$ cat src/rtl/boot_rom_fetch_if.sv
// CPU instruction-port channel for the boot ROM fetch front end.
// Request: valid/ready with byte address, plus a redirect flush.
// Response: valid/ready with instruction word and fault flag.
interface boot_rom_fetch_if;
    logic        req_valid;
    logic        req_ready;
    logic [31:0] req_addr;
    logic        flush;
    logic        rsp_valid;
    logic        rsp_ready;
    logic [31:0] rsp_data;
    logic        rsp_err;

    // CPU side drives requests and consumes responses
    modport master (
        output req_valid, req_addr, flush, rsp_ready,
        input  req_ready, rsp_valid, rsp_data, rsp_err
    );

    // Fetch unit side accepts requests and produces responses
    modport slave (
        input  req_valid, req_addr, flush, rsp_ready,
        output req_ready, rsp_valid, rsp_data, rsp_err
    );
endinterface

$ cat src/rtl/boot_rom_fetch.sv
// Purpose: boot pROM fetch front end; drives ROM pins, tracks read latency, queues responses in order.
// Latency: accept at edge E0, response visible in the cycle after E2 (2 cycles into an empty FIFO).
// Backpressure: at most FIFO_DEPTH fetches outstanding; req_ready drops when the limit is reached or during flush.
module boot_rom_fetch #(
    parameter logic [31:0] BASE_ADDR  = 32'h0000_0000,
    parameter int          ADDR_WIDTH = 10,
    parameter int          FIFO_DEPTH = 4
) (
    input  logic                  clk,
    input  logic                  reset,
    boot_rom_fetch_if.slave       cpu,
    output logic [ADDR_WIDTH-1:0] rom_ad,
    output logic                  rom_ce,
    output logic                  rom_oce,
    output logic                  rom_reset,
    input  logic [31:0]           rom_dout
);

    localparam int               PTR_W     = $clog2(FIFO_DEPTH);
    localparam int               CNT_W     = PTR_W + 1;
    localparam logic [CNT_W-1:0] DEPTH_C   = CNT_W'(FIFO_DEPTH);
    localparam logic [32:0]      ROM_BYTES = 33'd4 << ADDR_WIDTH;

    typedef struct packed {
        logic        err;
        logic [31:0] dat;
    } rsp_t;

    logic [32:0]      off_ext;
    logic             fault;
    logic             accept;
    logic             push;
    logic             pop;
    rsp_t             push_ent;

    logic [CNT_W-1:0] outst_q,  outst_d;
    logic [CNT_W-1:0] cnt_q,    cnt_d;
    logic [PTR_W-1:0] wr_ptr_q, wr_ptr_d;
    logic [PTR_W-1:0] rd_ptr_q, rd_ptr_d;
    logic             s1_vld_q, s1_err_q;
    logic             s2_vld_q, s2_err_q;
    rsp_t             mem_q [FIFO_DEPTH];

    // Offset from ROM base with a borrow bit: an address below the base
    // wraps to a value with bit 32 set, so one compare covers both bounds.
    assign off_ext = {1'b0, cpu.req_addr} - {1'b0, BASE_ADDR};
    assign fault   = (cpu.req_addr[1:0] != 2'b00) | (off_ext >= ROM_BYTES);

    // Request side: the ready term only looks at registered state and flush,
    // so it never depends combinationally on rsp_ready.
    assign cpu.req_ready = (outst_q < DEPTH_C) & ~cpu.flush;
    assign accept        = cpu.req_valid & cpu.req_ready;

    // ROM pins: faulting fetches still occupy a pipeline slot but never clock the ROM
    assign rom_ad    = off_ext[ADDR_WIDTH+1:2];
    assign rom_ce    = accept & ~fault;
    assign rom_oce   = 1'b1;
    assign rom_reset = reset;

    // Response side: head of the FIFO straight from registers
    assign cpu.rsp_valid = (cnt_q != '0);
    assign cpu.rsp_data  = mem_q[rd_ptr_q].dat;
    assign cpu.rsp_err   = mem_q[rd_ptr_q].err;

    assign pop          = cpu.rsp_valid & cpu.rsp_ready & ~cpu.flush;
    assign push         = s2_vld_q & ~cpu.flush;
    assign push_ent.err = s2_err_q;
    assign push_ent.dat = s2_err_q ? 32'h0 : rom_dout;

    // Next-state for the outstanding counter and FIFO pointers/count
    always_comb begin
        outst_d  = outst_q;
        cnt_d    = cnt_q;
        wr_ptr_d = wr_ptr_q;
        rd_ptr_d = rd_ptr_q;
        if (cpu.flush) begin
            outst_d  = '0;
            cnt_d    = '0;
            wr_ptr_d = '0;
            rd_ptr_d = '0;
        end else begin
            unique case ({accept, pop})
                2'b10:   outst_d = outst_q + 1'b1;
                2'b01:   outst_d = outst_q - 1'b1;
                default: outst_d = outst_q;
            endcase
            unique case ({push, pop})
                2'b10:   cnt_d = cnt_q + 1'b1;
                2'b01:   cnt_d = cnt_q - 1'b1;
                default: cnt_d = cnt_q;
            endcase
            if (push) wr_ptr_d = wr_ptr_q + 1'b1;
            if (pop)  rd_ptr_d = rd_ptr_q + 1'b1;
        end
    end

    // Counter and pointer registers
    always_ff @(posedge clk or posedge reset) begin
        if (reset) begin
            outst_q  <= '0;
            cnt_q    <= '0;
            wr_ptr_q <= '0;
            rd_ptr_q <= '0;
        end else begin
            outst_q  <= outst_d;
            cnt_q    <= cnt_d;
            wr_ptr_q <= wr_ptr_d;
            rd_ptr_q <= rd_ptr_d;
        end
    end

    // Two-stage {valid, err} shift register mirroring the ROM read pipeline
    always_ff @(posedge clk or posedge reset) begin
        if (reset) begin
            s1_vld_q <= 1'b0;
            s1_err_q <= 1'b0;
            s2_vld_q <= 1'b0;
            s2_err_q <= 1'b0;
        end else begin
            s1_vld_q <= accept;
            s1_err_q <= fault;
            s2_vld_q <= s1_vld_q & ~cpu.flush;
            s2_err_q <= s1_err_q;
        end
    end

    // Response storage; cleared on reset so the head reads 0 out of reset
    always_ff @(posedge clk or posedge reset) begin
        if (reset) begin
            for (int i = 0; i < FIFO_DEPTH; i++) mem_q[i] <= '0;
        end else if (push) begin
            mem_q[wr_ptr_q] <= push_ent;
        end
    end

endmodule
$ cat src/flat_wrapper.sv
// flat-port wrapper written by rule: the top's interface ports become plain ports
module boot_rom_fetch_flat 
#(
    parameter logic [31:0] BASE_ADDR  = 32'h0000_0000,
    parameter int          ADDR_WIDTH = 10,
    parameter int          FIFO_DEPTH = 4
)
  (clk, reset, rom_ad, rom_ce, rom_oce, rom_reset, rom_dout, cpu_req_valid, cpu_req_addr, cpu_flush, cpu_rsp_ready, cpu_req_ready, cpu_rsp_valid, cpu_rsp_data, cpu_rsp_err);
  boot_rom_fetch_if cpu_i ();
  input  logic clk;
  input  logic reset;
  output logic [ADDR_WIDTH-1:0] rom_ad;
  output logic rom_ce;
  output logic rom_oce;
  output logic rom_reset;
  input  logic [31:0] rom_dout;
  input wire logic [$bits(cpu_i.req_valid)-1:0] cpu_req_valid;
  input wire logic [$bits(cpu_i.req_addr)-1:0] cpu_req_addr;
  input wire logic [$bits(cpu_i.flush)-1:0] cpu_flush;
  input wire logic [$bits(cpu_i.rsp_ready)-1:0] cpu_rsp_ready;
  output wire logic [$bits(cpu_i.req_ready)-1:0] cpu_req_ready;
  output wire logic [$bits(cpu_i.rsp_valid)-1:0] cpu_rsp_valid;
  output wire logic [$bits(cpu_i.rsp_data)-1:0] cpu_rsp_data;
  output wire logic [$bits(cpu_i.rsp_err)-1:0] cpu_rsp_err;
  assign cpu_i.req_valid = cpu_req_valid;
  assign cpu_i.req_addr = cpu_req_addr;
  assign cpu_i.flush = cpu_flush;
  assign cpu_i.rsp_ready = cpu_rsp_ready;
  assign cpu_req_ready = cpu_i.req_ready;
  assign cpu_rsp_valid = cpu_i.rsp_valid;
  assign cpu_rsp_data = cpu_i.rsp_data;
  assign cpu_rsp_err = cpu_i.rsp_err;
  boot_rom_fetch #(.BASE_ADDR(BASE_ADDR), .ADDR_WIDTH(ADDR_WIDTH), .FIFO_DEPTH(FIFO_DEPTH)) u_core (.clk(clk), .reset(reset), .cpu(cpu_i), .rom_ad(rom_ad), .rom_ce(rom_ce), .rom_oce(rom_oce), .rom_reset(rom_reset), .rom_dout(rom_dout));
endmodule
$ cat config.mk
export PLATFORM = asap7
export DESIGN_NAME = boot_rom_fetch_flat
export DESIGN_NICKNAME = d
export VERILOG_FILES = /design/src/rtl/boot_rom_fetch_if.sv /design/src/rtl/boot_rom_fetch.sv /design/src/flat_wrapper.sv
export SDC_FILE = /design/constraint.sdc
export NUM_CORES = 1
export LEC_CHECK = 0
export ABC_AREA = 1
export BUFFER_PORTS_ARGS = -buffer_cell BUFx2_ASAP7_75t_R
export CORE_ASPECT_RATIO = 0.75
export CORE_UTILIZATION = 45
export CORNER = BC
export CTS_BUF_LIST = BUFx16f_ASAP7_75t_R
export DETAILED_ROUTE_END_ITERATION = 10
export PLACE_DENSITY = 0.66
export SLEW_MARGIN = 20
export SYNTH_ARGS = -nofsm -noshare
export SYNTH_HDL_FRONTEND = slang
export SYNTH_SLANG_ARGS = --single-unit
export TNS_END_PERCENT = 100
$ cat constraint.sdc
# times in ps, capacitances in fF
create_clock -name clk -period 405 [get_ports clk]
set_input_delay 40.5 -clock clk [delete_from_list [all_inputs] [get_ports clk]]
set_output_delay 40.5 -clock clk [all_outputs]
set_load 5 [all_outputs]
# Yosys cells after proc, flatten, opt, wreduce, memory -nomap -nowiden
# Index checks and enable logic that the tools add are counted.
# classes
add_sub_neg	6
n_lt_le_gt_ge	5
n_eq_ne	4
muxes	15
bitwise_logic	12
n_reduce_logical	7
# op_table
operator	n
$bwmux 132	1
$mux 33	3
$bmux 33 s2	1
$demux 33 s2	1
$ge 32x13->1 const B	1
$mux 32	1
$pmux 3 s2	2
$reduce_bool 3->1	3
$mux 2	4
$and 1x1->1	7
$add 3x1->3 const B	2
$ge 3x3->1 const B	2
$mux 3	2
$not 2->3	2
$reduce_bool 2->1	3
$sub 3x1->3 const B	2
$add 2x1->2 const B	2
$eq 2x1->1 const B	2
$eq 2x2->1 const B	2
$lt 3x1->1 const B	1
$lt 3x3->1 const B	1
$not 1->1	2
$logic_and 1x1->1	1
$or 1x1->1	1
# totals
ff_bits	146
out_inout_bits	48
word_cells	65

# Longest topological paths before layout
# Gate-level depths: netlist (run 1).
# logic_depth
word_depth	6
ltp_mapped	10

# Worst setup path after synthesis (run 1)
# Ideal clock, no wire load.
# synth_timing
kind	input to register
from	input port cpu_flush
to	register u_core.cnt_q[2]
setup_time_ps	15.1
arrival_time_ps	187.1
required_ps	389.9
slack_ps	202.7
stages	10
cell_sequence	BUFx12f > INVx8 > NAND2x1 > AOI21x1 > NAND2x1 > INVx1 > FAx1 > XOR2x2 > XOR2x2 > OAI21x1
# synth_via
elab_chain_len	5
# synth_lines
item	line_no	source
from (decl)	flat_wrapper.sv:19	input wire logic [$bits(cpu_i.flush)-1:0] cpu_flush;
$not 1->1	boot_rom_fetch.sv:65, boot_rom_fetch.sv:66	
$and 1x1->1 (on tied branches)	boot_rom_fetch.sv:65, boot_rom_fetch.sv:66	
$eq 2x1->1 / $eq 2x2->1 (equally long branches)	boot_rom_fetch.sv:87	unique case ({push, pop})
$pmux 3 s2	boot_rom_fetch.sv:87	
$mux 3	boot_rom_fetch.sv:76	if (cpu.flush) begin
to (signal assigned)	boot_rom_fetch.sv:106	cnt_q <= cnt_d;
to (decl)	boot_rom_fetch.sv:37	logic [CNT_W-1:0] cnt_q, cnt_d;
# Several ways; a longest one is shown, not always the timed one.
# A chain may end at the register's enable or synchronous reset.

# Final worst setup path (run 1)
# layout_timing
from	register u_core.rd_ptr_q[1]
to	output port cpu_rsp_data[13]
# layout_via
elab_chain_len	4
# layout_lines
item	line_no	source
from (decl)	boot_rom_fetch.sv:39	logic [PTR_W-1:0] rd_ptr_q, rd_ptr_d;
from (signal assigned)	boot_rom_fetch.sv:108	rd_ptr_q <= rd_ptr_d;
$not 2->3 (not written as such)	boot_rom_fetch.sv:62	assign cpu.rsp_data = mem_q[rd_ptr_q].dat;
$bmux 33 s2	boot_rom_fetch.sv:62	
$mux 33 (not written as such) (2 in a row)	boot_rom_fetch.sv:62	
to (decl)	flat_wrapper.sv:23	output wire logic [$bits(cpu_i.rsp_data)-1:0] cpu_rsp_data;
# No other way between the ends. The select of a mux whose other input is x is not followed.

==> flow_results.org, run 1 <==
** Placement
- After legalization and detailed placement, the total HPWL measured 1.51 mm.
- The count of buffers added on input and output ports is 95.
- Routability-driven placement finished with a final weighted congestion of 0.548.
- Summing all placed instances gives a cell area of 124 um^2.
- Pre-CTS WS :: 141 ps
- DP Cell Count :: 1147

** Outcome
- Run status :: finished, final reports clean

** Timing
- Max Clock Skew :: 4.32 ps
- Final setup slack of the worst path :: 105 ps
- Transition time at the pin with the least slew margin :: 208 ps
- In the final timing run, aggregate negative setup slack is 0 ps.
- Based on the critical path, the design can be clocked at up to 3.34 GHz.
- Number of max-slew violations in the final report :: 0
- Slew HR :: 34.9%
- Unrepaired setup endpoints after global routing :: no
- Hold_ws :: 12.5 ps
- Hold Fails Final Rpt :: 0
- Setup violation total in the final timing report :: 0
- The worst path in the final design needs a cycle of 300 ps, including I/O delays and setup.
- Period utilisation layout :: 74.0%

** Global routing
- The first global-routing pass estimated 3.87 mm of wire.
- Across every metal layer, demand over resource in global routing totals 9.50%.
- For this run the aggregate overflow at the end of global routing stands at 0.
- The via count of the first global-routing pass is 7543.
- Largest net degree at the start of global routing :: 75

** Cells and area
- At the end of the flow, the number of nets in the layout was 1137.
- Of the cells placed in the final design, the portion with a size suffix greater than 1 is 14.4%.
- Number of antenna cells inserted :: 0
- Final Instance Area :: 132 um^2
- After filler insertion, the fill cell instance count of the layout stands at 1316.
- Final Non-Filler Cells :: 1179
- In the layout the commonest cells are AO21x1_ASAP7_75t_R, INVx1_ASAP7_75t_R, TIEHIx1_ASAP7_75t_R, DFFASRHQNx1_ASAP7_75t_R, AND3x1_ASAP7_75t_R.
- P&R area growth vs syn :: 17.0%
- Most common library cell in the layout ignoring fill and taps :: AO21x1_ASAP7_75t_R

** Yosys
- The synthesized netlist devotes 22.5% of its cell area to compound gates.
- Share of the yosys chip area belonging to registers :: 49.2%
- Cell count after synthesis :: 868
- Post-synthesis area per instance :: 0.130 um^2
- For this run, the number of Yosys warnings is 1.
- Share of the synthesized netlist area taken by xor and xnor gates :: 0.441%
- Area contributors post-synth :: DFFASRHQNx1_ASAP7_75t_R, AO21x1_ASAP7_75t_R, AND3x1_ASAP7_75t_R, INVx1_ASAP7_75t_R, BUFx2_ASAP7_75t_R
- Post-synthesis cell type with the largest combined area :: DFFASRHQNx1_ASAP7_75t_R
- Adder-Cell Fraction of Synth Area :: 0.363%
- The synthesized design contains 146 register bits.
- Post-synth top area share :: 49.2%
- Simple-gate share of the synthesized area :: 16.2%
- The cell area that synthesis handed to floorplanning was 112 um^2.
- Number of distinct library cells after synthesis :: 26
- Combinational family with the most area after synthesis :: compound AO/OA/AOI/OAI gates

** Hold path
- Along the worst hold path, the cell count comes to 3.
- The tightest min-delay check is of the in2reg type.

** Power and ir drop
- Worst vdd ir :: 6960 uV
- Of the total power, combinational logic draws 14.9%.
- Proportion of total power due to net switching :: 33.0%
- Dividing total power by cell area gives a power density of 9010 mW/mm^2.
- Leakage power :: 65.5 nW
- In this run, flip-flops and latches consume 28.0% of the power.
- NetSw :: 390 uW
- Design internal power :: 794 uW
- In this run, the clock network consumes 57.1% of the power.

** Clocking
- The clock reaches the later pin of the worst-skew pair after 46 ps.
- The tree built by TritonCTS fans out to 146 sinks.
- In this run the clock root is driven by a BUFx16f_ASAP7_75t_R.
- Total CTS buffers :: 17
- Post-CTS timing repair inserted 0 buffers for setup.
- H-tree depth :: 4
- For this design, the CTS-stage hold fixing added 0 buffers.
- PostCTS Resize Cnt :: 0
- TritonCTS clock tree :: done
- Clk pin slew, worst setup/hold paths :: 10 ps
- The clock passes through at most 2 buffers.

** Detailed routing
- Total wirelength of the detailed-routed design :: 2.46 mm
- DR iter-0 viols :: 167
- After detailed routing, the number of remaining DRC violations is 0.
- M3 routed WL :: 1.13 mm
- Number of search-and-repair iterations in the first detailed-routing pass :: 4
- Using the TritonRoute via totals, the vias-per-cell ratio works out to 7.05.
- WL/cell :: 2.08 um
- Summing over every cut layer, the via total after detailed routing is 8309.
- For this block, wires on M2 add up to 974 um.
- Wire length on M4 :: 308 um
- Remaining antenna violation count after routing :: 0

** Floorplan
- Core Region :: 246 um^2
- Width of the die :: 20.3 um
- After floorplanning, the core was divided into 50 placement rows.
- # IOs :: 117
- Starting Density :: 45.8%
- The die is 15.7 um tall.
- The die covers 318 um^2.

** Critical path
- CP Max Fanout :: 34
- Data on the critical path arrives at its endpoint at 259 ps.
- STA classifies the critical path startpoint as a register.
- Required time worst endpoint :: 365 ps
- Type of the worst setup path :: reg2out
- Worst Setup End Kind :: primary output
- Worst reg-to-reg path cell count :: 5

** Job
- Max-cap violations in this run came to 0.
[final timing paths]
kind	endpoint	slack, ps	start
max	cpu_rsp_data[13]	105	u_core.rd_ptr_q[1]$_DFFE_PP0P_
min	u_core.s1_err_q$_DFF_PP0_	13	cpu_req_addr[28]
max reg2reg	u_core.mem_q[105]$_DFFE_PP0P_	154	u_core.s2_vld_q$_DFF_PP0_
min reg2reg	u_core.s2_err_q$_DFF_PP0_	32	u_core.s1_err_q$_DFF_PP0_
max in group asynchronous	u_core.mem_q[42]$_DFFE_PP0P_	279	reset
min in group asynchronous	u_core.mem_q[94]$_DFFE_PP0P_	34	reset
[critical path, stage by stage, from the launching register on]
cell	delay [ps]
DFFASRHQNx1_ASAP7_75t_R	42
INVx1_ASAP7_75t_R	79
AO21x1_ASAP7_75t_R	36
AO21x1_ASAP7_75t_R	19
NAND2x1_ASAP7_75t_R	10
BUFx2_ASAP7_75t_R	20
[registers in the layout, summed over array words and instances (netlist names)]
signal,flops
u_core.cnt_q,3
u_core.outst_q,3
u_core.wr_ptr_q,2
u_core.mem_q,132
u_core.rd_ptr_q,2
u_core.s2_vld_q,1
u_core.s1_err_q,1
u_core.s1_vld_q,1
u_core.s2_err_q,1
[power groups by stage]
stage	registers [mW]	clock network [mW]	logic, mW
2_1_floorplan	0.337	0	0.137
3_3_place_gp	0.338	0	0.176
3_5_place_dp	0.338	0	0.176
4_1_cts	0.332	0.680	0.177
5_1_grt	0.331	0.697	0.185
6_report	0.331	0.677	0.176
[cells in the mapped netlist, drive strengths merged]
master,number
TIEHI,1
BUF,73
NAND2,46
OA21,2
DFFASRHQN,146
AOI21,4
FA,2
NOR3,1
INV,154
NOR2,12
OAI21,8
XOR2,3
AND2,3
AND3,135
NAND3,2
AO21,271
OR4,5
[per-stage QoR]
stage	power, mW	utilization [%]
2_1_floorplan	0.474	-
3_3_place_gp	0.513	50.5
3_5_place_dp	0.514	50.5
4_1_cts	1.19	53.5
5_1_grt	1.21	53.5
6_report	1.18	53.5
[metal layers]
metal	vias up	part of all wire, %	track usage [%]
M3	570	46	17.6
M6	0	0	0.0397
M1	3063	-	-
M2	4605	40	24.2
M7	-	0	0
M4	67	13	3.28
M5	4	1.8	1.69
[cell families (layout without fill, tap and decap cells)]
logic type,after synthesis,after routing
DFF,146,146
other,1,147
adders and majority gates,2,2
AOI/OAI and AO/OA,285,285
xor gates and xnor gates,3,3
and+or+nand+nor,204,204
buffers and inverters,227,292
[area by class of cell]
type | count | area (um^2) | area share [%]
Clock inverter | 15 | 1.92 | 1.46
Inverter | 154 | 6.97 | 5.30
Timing Repair Buffer | 106 | 8.06 | 6.13
Tie cell | 147 | 6.43 | 4.89
Tap cell | 100 | 2.92 | 2.22
Clock buffer | 17 | 5.45 | 4.15
Multi-Input combinational cell | 494 | 44.4 | 33.8
Sequential cell | 146 | 55.3 | 42.1
(Power assumes the default switching activity.)
==> run 2: changes to the inputs <==
==> constraint.sdc (replaced) <==
# times in ps, capacitances in fF
create_clock -name clk -period 305 [get_ports clk]
set_input_delay 30.5 -clock clk [delete_from_list [all_inputs] [get_ports clk]]
set_output_delay 30.5 -clock clk [all_outputs]
set_load 5 [all_outputs]
==> flow_results.org, run 2 (synthesis results as in run 1) <==
** Critical path
- The worst endpoint data arrival time came to 243 ps (-16 ps).
- Type of the worst setup path :: reg2out
- The largest stage delay on the critical path came to 57 ps (-22 ps).
- The worst setup path is captured at a primary output.
- Most Frequent Cell on Critical Path :: AO21x1_ASAP7_75t_R
- CP Max Fanout :: 67 (+97%)
- Startpoint type of the worst setup path :: register
- Required time worst endpoint :: 275 ps (-90 ps)
- Library cell contributing the largest single delay on the critical path :: BUFx3_ASAP7_75t_R
- The signal on the critical path passes through BUFx3 -> AO21x1 -> AO21x1 -> NAND2x1 -> BUFx2.

** Cells and area
- Leaving out fill and tap cells, the most frequent cell in the layout is AO21x1_ASAP7_75t_R.
- Multi-input combinational cell area :: 44.4 um^2 (unchanged)
- Highest-count cells in the layout ignoring fill and taps :: AO21x1_ASAP7_75t_R, INVx1_ASAP7_75t_R, TIEHIx1_ASAP7_75t_R, DFFASRHQNx1_ASAP7_75t_R, AND3x1_ASAP7_75t_R
- The antenna diode count is 0 (unchanged).
- Registers with the most flip-flops :: u_core.mem_q x132, u_core.cnt_q x3, u_core.outst_q x3
- Largest register by flop count :: u_core.mem_q
- The total area of sequential cells was 55.3 um^2 (unchanged).
- Flip-flop count of the largest register after layout :: 132 (unchanged)
- Net count reported at finish :: 1146 (+0.79%)
- Number of fill cells in the layout :: 1380 (+4.9%)
- P&R area growth vs syn :: 17.1%
- Final Instance Area :: 132 um^2 (+0.11%)
- Share of layout cells above drive strength 1 :: 15.0% (+0.62 points)

** Timing
- The number of failing hold endpoints at the final stage came to 0 (unchanged).
- Maximum operating frequency :: 3.65 GHz
- Final period demand of the worst path :: 274 ps
- Final setup slack of the worst path :: 31.1 ps (-74.4 ps)
- Hold_ws :: 4.74 ps (-7.78 ps)
- The actual slew at the worst max-slew pin came to 141 ps (-67.0 ps).
- Period utilisation layout :: 89.8%
- Number of max-slew violations in the final report :: 0 (unchanged)
- The worst setup skew after layout was 4.18 ps (-0.146 ps).
- The post-route setup TNS is 0 ps (unchanged).
- Slew HR :: 55.9% (+21 points)
- The number of setup violations in the final report is 0 (unchanged).
- Unrepaired setup endpoints after global routing :: no

** Placement
- Detailed Place HPWL :: 1.53 mm (+1.8%)
- Placer congestion estimate :: 0.534 (-2.5%)
- Pre-CTS WS :: 66.0 ps (-75.1 ps)
- The number of port buffers is 95 (unchanged).
- Placed Instance Area :: 125 um^2 (+0.63%)

** Detailed routing
- The total length of routed M4 wires is 273 um (-11%).
- Remaining antenna violation count after routing :: 0 (unchanged)
- The routed wire length was 2.48 mm (+0.90%).
- The routed length on M2 is 999 um (+2.6%).
- DR vias :: 8322 (+0.16%)
- DR iter-0 viols :: 230 (+38%)
- The via count normalized by instance count came to 7.01 (-0.60%).
- Number of search-and-repair iterations in the first detailed-routing pass :: 4 (unchanged)
- WL/cell :: 2.09 um (+0.13%)
- The wire length on M3 is 1.16 mm (+2.3%).
- The final routed DRC violation total came to 0 (unchanged).

** Power and ir drop
- Leakage power :: 66.5 nW (+1.5%)
- The ratio of total power to cell area is 11800 mW/mm^2 (+31%).
- The worst voltage drop across the vdd grid is 8910 uV (+28%).

** Clocking
- The sink count of the clock tree was 146 (unchanged).
- Latest clock arrival within the worst-skew pair :: 46 ps (about the same)
- The clock buffer count from CTS is 17 (unchanged).
- CTS placed an instance of BUFx16f_ASAP7_75t_R at the clock tree root.
- TritonCTS built the clock tree.
- CTS max path bufs :: 2 (unchanged)
- H-tree depth :: 4 (unchanged)
- The total of cells resized after clock tree synthesis was 0 (unchanged).
- Clk pin slew, worst setup/hold paths :: 9 ps (about the same)

** Global routing
- Total congestion overflow after global routing :: 0 (unchanged)
- The overall fraction of global-route tracks in use came to 9.53% (+0.023 points).
- Via count of the first global-routing pass :: 7417 (-1.7%)
- Largest net degree at the start of global routing :: 68 (-9.3%)
- First-pass GRT wire length :: 3.87 mm (-0.18%)

** Floorplan
- The die width was 20.3 um (unchanged).
- The placement row count was 50 (unchanged).
- Area of the die :: 318 um^2 (unchanged)
- Die extent in y :: 15.7 um (unchanged)
- The count of pins on the block boundary was 117 (unchanged).
- The initial core utilization came to 45.8% (unchanged).
- Core Region :: 246 um^2 (unchanged)

** Outcome
- The flow ran to the end, and the final reports show no timing, DRC or antenna violations.

** Hold path
- Type of the worst min-delay path :: in2async

** Job
- The max capacitance violation total is 0 (unchanged).
==> run 2: path summary, 6_finish.rpt <==
check / startpoint / to / slack [ps] / depth (start not counted)
setup reg to reg: u_core.wr_ptr_q[1]$_DFFE_PP0P_ / u_core.mem_q[44]$_DFFE_PP0P_ / 72 / 4
hold / removal: reset / u_core.mem_q[64]$_DFFE_PP0P_ / 5 / 2
setup / recovery: u_core.rd_ptr_q[0]$_DFFE_PP0P_ / cpu_rsp_data[3] / 31 / 5
hold reg to reg: u_core.s1_err_q$_DFF_PP0_ / u_core.s2_err_q$_DFF_PP0_ / 29 / 1
min in group clk: cpu_req_valid / u_core.s1_vld_q$_DFF_PP0_ / 7 / 2
max in group asynchronous: reset / u_core.mem_q[14]$_DFFE_PP0P_ / 215 / 3
==> run 2: area by class of cell <==
class | count | share of cell area (%)
Clock buffer | 17 | 4.14
Tap cell | 100 | 2.21
Inverter | 154 | 5.29
Sequential cell | 146 | 42.0
Timing Repair Buffer | 115 | 6.83
Multi-Input combinational cell | 494 | 33.7
Clock inverter | 15 | 0.864
Tie cell | 147 | 4.88
==> run 2: critical path, delay by kind of cell, from the launching register on <==
family | cells | cell delay, ps
buffers and inverters | 2 | 76
AOI/OAI and AO/OA | 2 | 51
and+or+nand+nor | 1 | 9
DFF | 1 | 45
==> run 2: power breakdown <==
| group | switching (mW) | internal, mW | total (mW) |
|---|---|---|---|
| Clock | 0.343 | 0.531 | 0.874 |
| Sequential | 0.00913 | 0.431 | 0.440 |
| Combinational | 0.150 | 0.0874 | 0.237 |
==> run 2: per-layer routing <==
layer / vias up / GRT usage (%) / part of all wire (%)
M7: - / 0 / 0
M6: 0 / 0.0397 / 0
M5: 4 / 1.92 / 1.9
M4: 65 / 3.06 / 11
M3: 526 / 18.3 / 47
M2: 4646 / 23.5 / 40
M1: 3081 / - / -
==> run 2: stage by stage <==
step	utilization, %	std cells	power, mW
detailed placement	50.9	1154	0.685
CTS	53.6	1188	1.56
floorplan	-	1014	0.629
finish	53.6	1188	1.55
global placement	50.9	1154	0.685
global route	53.6	1188	1.59
==> run 2: repair_timing <==
action                     4_1_cts  5_1_grt
setup endpoints to repair        0        0
hold buffers                     2        0
setup buffers                    0        0
hold endpoints to repair         1        0
==> run 3: changes to the inputs <==
--- a/config.mk
+++ b/config.mk
@@ -5,7 +5,6 @@
 export SDC_FILE = /design/constraint.sdc
 export NUM_CORES = 1
 export LEC_CHECK = 0
-export ABC_AREA = 1
 export BUFFER_PORTS_ARGS = -buffer_cell BUFx2_ASAP7_75t_R
 export CORE_ASPECT_RATIO = 0.75
 export CORE_UTILIZATION = 45
@@ -13,6 +12,7 @@
 export CTS_BUF_LIST = BUFx16f_ASAP7_75t_R
 export DETAILED_ROUTE_END_ITERATION = 10
 export PLACE_DENSITY = 0.66
+export SKIP_LAST_GASP = 1
 export SLEW_MARGIN = 20
 export SYNTH_ARGS = -nofsm -noshare
 export SYNTH_HDL_FRONTEND = slang
==> flow_results.org, run 3 <==
** Cells and area
- Net count reported at finish :: 1103 (-3.8%)
- The layout cell share with drive strength beyond 1 came to 30.0% (+15 points).
- The total area of sequential cells was 55.3 um^2 (unchanged).
- The area of the multi-input gates is 48.8 um^2 (+9.7%).
- The final cell count without fillers is 1144 (-3.7%).
- Core occupancy in the finished layout :: 53.7% (+0.10 points)
- The post-route cell area was 133 um^2 (+1.1%).
- P&R area growth vs syn :: 16.6%
- Highest-count cells in the layout ignoring fill and taps :: TIEHIx1_ASAP7_75t_R, DFFASRHQNx1_ASAP7_75t_R, AO21x1_ASAP7_75t_R, NAND2x1_ASAP7_75t_R
- Leaving out fill and tap cells, the most frequent cell in the layout is TIEHIx1_ASAP7_75t_R.
- The largest registers in the layout are u_core.mem_q x132, u_core.cnt_q x3, u_core.outst_q x3.
- The antenna diode count came to 0 (unchanged).
- Ranked by flip-flop count, first place goes to u_core.mem_q.
- Number of fill cells in the layout :: 1340 (-2.9%)
- Flip-flop count of the largest register after layout :: 132 (unchanged)

** Power and ir drop
- The ratio of total power to cell area was 17400 mW/mm^2 (+48%).
- Total power after layout :: 2.31 mW (+49%)
- The worst voltage drop across the vdd grid was 8590 uV (-3.6%).
- The leakage dissipation came to 70.7 nW (+6.4%).

** Clocking
- The depth of the CTS H-tree was 4 (unchanged).
- Cell at the root of the clock tree :: BUFx16f_ASAP7_75t_R
- Hold Buf Count CTS :: 1 (-1)
- The number of buffers on the longest clock path was 2 (unchanged).
- Latest clock arrival within the worst-skew pair :: 52 ps (+7 ps)
- The sink count of the clock tree came to 146 (unchanged).
- TritonCTS built the clock tree.
- The total of cells resized after clock tree synthesis was 0 (unchanged).
- The clock buffer count from CTS was 17 (unchanged).
- The buffers inserted during post-CTS setup optimization came to 0 (unchanged).
- The clock-pin transition on the worst setup and hold timing paths came to 10 ps (about the same).

** Hold path
- Type of the worst min-delay path :: in2reg
- WHS Path Cells :: 3

** Yosys
- Async set-reset flop share out of synthesis :: 100% (unchanged)
- Total number of yosys warnings :: 1 (unchanged)
- The synthesis-stage register bit count was 146 (unchanged).
- The cell area after technology mapping was 114 um^2 (+1.6%).
- Cell with the most instances after synthesis :: DFFASRHQNx1_ASAP7_75t_R
- Commonest register cell after synthesis :: DFFASRHQNx1_ASAP7_75t_R
- Number of distinct library cells after synthesis :: 32 (+23%)
- Post-synth top area share :: 48.5% (-0.75 points)
- The gate count of the mapped netlist is 819 (-5.6%).
- Share of the yosys chip area belonging to registers :: 48.5% (-0.75 points)
- In the post-synthesis netlist, the biggest area contributors are DFFASRHQNx1_ASAP7_75t_R, AO21x1_ASAP7_75t_R, NAND2x1_ASAP7_75t_R, NOR2x1_ASAP7_75t_R, OA21x2_ASAP7_75t_R.
- Cell types with the highest counts after synthesis :: DFFASRHQNx1_ASAP7_75t_R, AO21x1_ASAP7_75t_R, NAND2x1_ASAP7_75t_R, NOR2x1_ASAP7_75t_R, INVx1_ASAP7_75t_R
- Post-synthesis area per instance :: 0.139 um^2 (+7.6%)
- Post-synthesis cell type with the largest combined area :: DFFASRHQNx1_ASAP7_75t_R

** Critical path
- The largest stage delay on the critical path came to 50 ps (-6 ps).
- The worst endpoint data arrival time was 259 ps (+15 ps).
- R2R setup slack :: 70 ps (-3 ps)
- Crit path max-delay family :: compound AO/OA/AOI/OAI gates
- The setup path with the least slack is of type reg2out.
- The worst setup path is captured at a primary output.
- Library cell contributing the largest single delay on the critical path :: OA211x2_ASAP7_75t_R
- The number of logic stages on the critical path including buffering is 4 (-1).
- CP Max Fanout :: 108 (+61%)
- The worst reg2reg path depth was 9 (+5).
- The required arrival time at the worst endpoint came to 275 ps (about the same).
- Buffers & Inverters on Critical Path :: 2 (unchanged)
- The critical path goes through BUFx24 -> OA211x2 -> AO21x1 -> BUFx2.
- Startpoint type of the worst setup path :: register

** Job
- Number of violations of the max-capacitance limit :: 0 (unchanged)

** Timing
- Final period demand of the worst path :: 289 ps (+15.1 ps)
- Max Clock Skew :: 11.9 ps (+7.75 ps)
- Maximum operating frequency :: 3.46 GHz (-5.2%)
- Period utilisation layout :: 94.8% (+5.0 points)
- Transition time at the pin with the least slew margin :: 162 ps (+20.8 ps)
- Setup repair after global routing left no endpoint under its margin.
- The worst relative slew slack is 49.4% (-6.5 points).
- Hold_ws :: 0.490 ps (-4.25 ps)
- Number of max-slew violations in the final report :: 0 (unchanged)
- Setup violation total in the final timing report :: 0 (unchanged)
- The post-route setup TNS came to 0 ps (unchanged).
- Hold Fails Final Rpt :: 0 (unchanged)
- The post-route worst setup slack came to 15.9 ps (-15.1 ps).

** Detailed routing
- The count of nets left with antenna violations after detail routing is 0 (unchanged).
- The length of the first detailed-routing pass in iterations was 3 (-1).
- The number of vias after detailed routing is 7621 (-8.4%).
- The routed wire length came to 2.13 mm (-14%).
- The DRC marker count from the first detailed-route iteration came to 165 (-28%).
- WL/cell :: 1.86 um (-11%)
- The final routed DRC violation total was 0 (unchanged).
- The via count normalized by instance count is 6.66 (-4.9%).

** Placement
- The placed standard-cell area is 126 um^2 (+1.1%).
- The number of port buffers was 95 (unchanged).
- Pre-CTS WS :: 75.3 ps (+9.30 ps)
- The post-DP HPWL came to 1.36 mm (-12%).
- Placer congestion estimate :: 0.536 (+0.36%)
- DP Cell Count :: 1108 (-4.0%)

** Floorplan
- The initial core utilization is 46.1% (+0.30 points).
- The placement row count is 50 (unchanged).
- The vertical die dimension was 15.8 um (+0.68%).
- The area enclosed by the die boundary came to 322 um^2 (+1.4%).
- The die width is 20.4 um (+0.70%).
- The placeable core area is 248 um^2 (+0.89%).
- The count of pins on the block boundary is 117 (unchanged).

** Global routing
- Largest net degree at the start of global routing :: 109 (+60%)
- Total congestion overflow after global routing :: 0 (unchanged)
- The overall fraction of global-route tracks in use came to 8.29% (-1.2 points).
- The first-pass GRT wire length was 3.43 mm (-11%).
- The via count of the first global-routing pass was 6986 (-5.8%).

** Outcome
- The flow ran to the end, and the final reports show no timing, DRC or antenna violations.
[run 3: per-layer routing]
metal / GRT usage, % / up-vias / routed length (um)
M1: - / 2908 / -
M2: 20.9 / 4221 / 900
M3: 15.0 / 429 / 932
M4: 3.23 / 59 / 242
M5: 1.84 / 4 / 52
M6: 0.0393 / 0 / 0
M7: 0 / - / 0
[run 3: logic make-up (layout without fill, tap and decap cells)]
group | after synthesis | after routing | synth area share [%]
fa+ha+maj | 2 | 2 | 0.358
buf+inv | 155 | 234 | 8.82
other cells | 1 | 147 | 0.0383
simple gates | 265 | 265 | 20.6
compound gates | 245 | 245 | 21.0
flops | 146 | 146 | 48.5
xor+xnor | 5 | 5 | 0.715
[run 3: power breakdown]
group / internal [mW] / switching, mW
clock network: 0.534 / 0.324
registers: 0.692 / 0.0745
logic: 0.330 / 0.359
total: 1.56 / 0.758
[run 3: worst paths after layout]
check / start / endpoint
max in group asynchronous: reset / u_core.mem_q[97]$_DFFE_PP0P_
hold / removal: rom_dout[20] / u_core.mem_q[20]$_DFFE_PP0P_
min in group asynchronous: reset / u_core.mem_q[110]$_DFFE_PP0P_
setup reg to reg: u_core.cnt_q[0]$_DFFE_PP0P_ / u_core.cnt_q[2]$_DFFE_PP0P_
setup / recovery: u_core.rd_ptr_q[1]$_DFFE_PP0P_ / cpu_rsp_data[21]
hold reg to reg: u_core.s1_err_q$_DFF_PP0_ / u_core.s2_err_q$_DFF_PP0_
[run 3: worst reg2reg max path: cells and delay by family (launching register included)]
family,cells,stage delay (ps)
AOI/OAI and AO/OA,2,36
adders and majority gates,1,19
buffers and inverters,2,19
DFF,1,50
and+or+nand+nor,4,94
[run 3: layout make-up]
class                   instances  area share (%)
clock buffers                  17            4.10
well taps                     100            2.19
multi-input cells             517            36.6
tie cells                     147            4.83
repair buffers                117            7.08
flip-flops and latches        146            41.6
clock inverters                14           0.701
inverters                      86            2.89
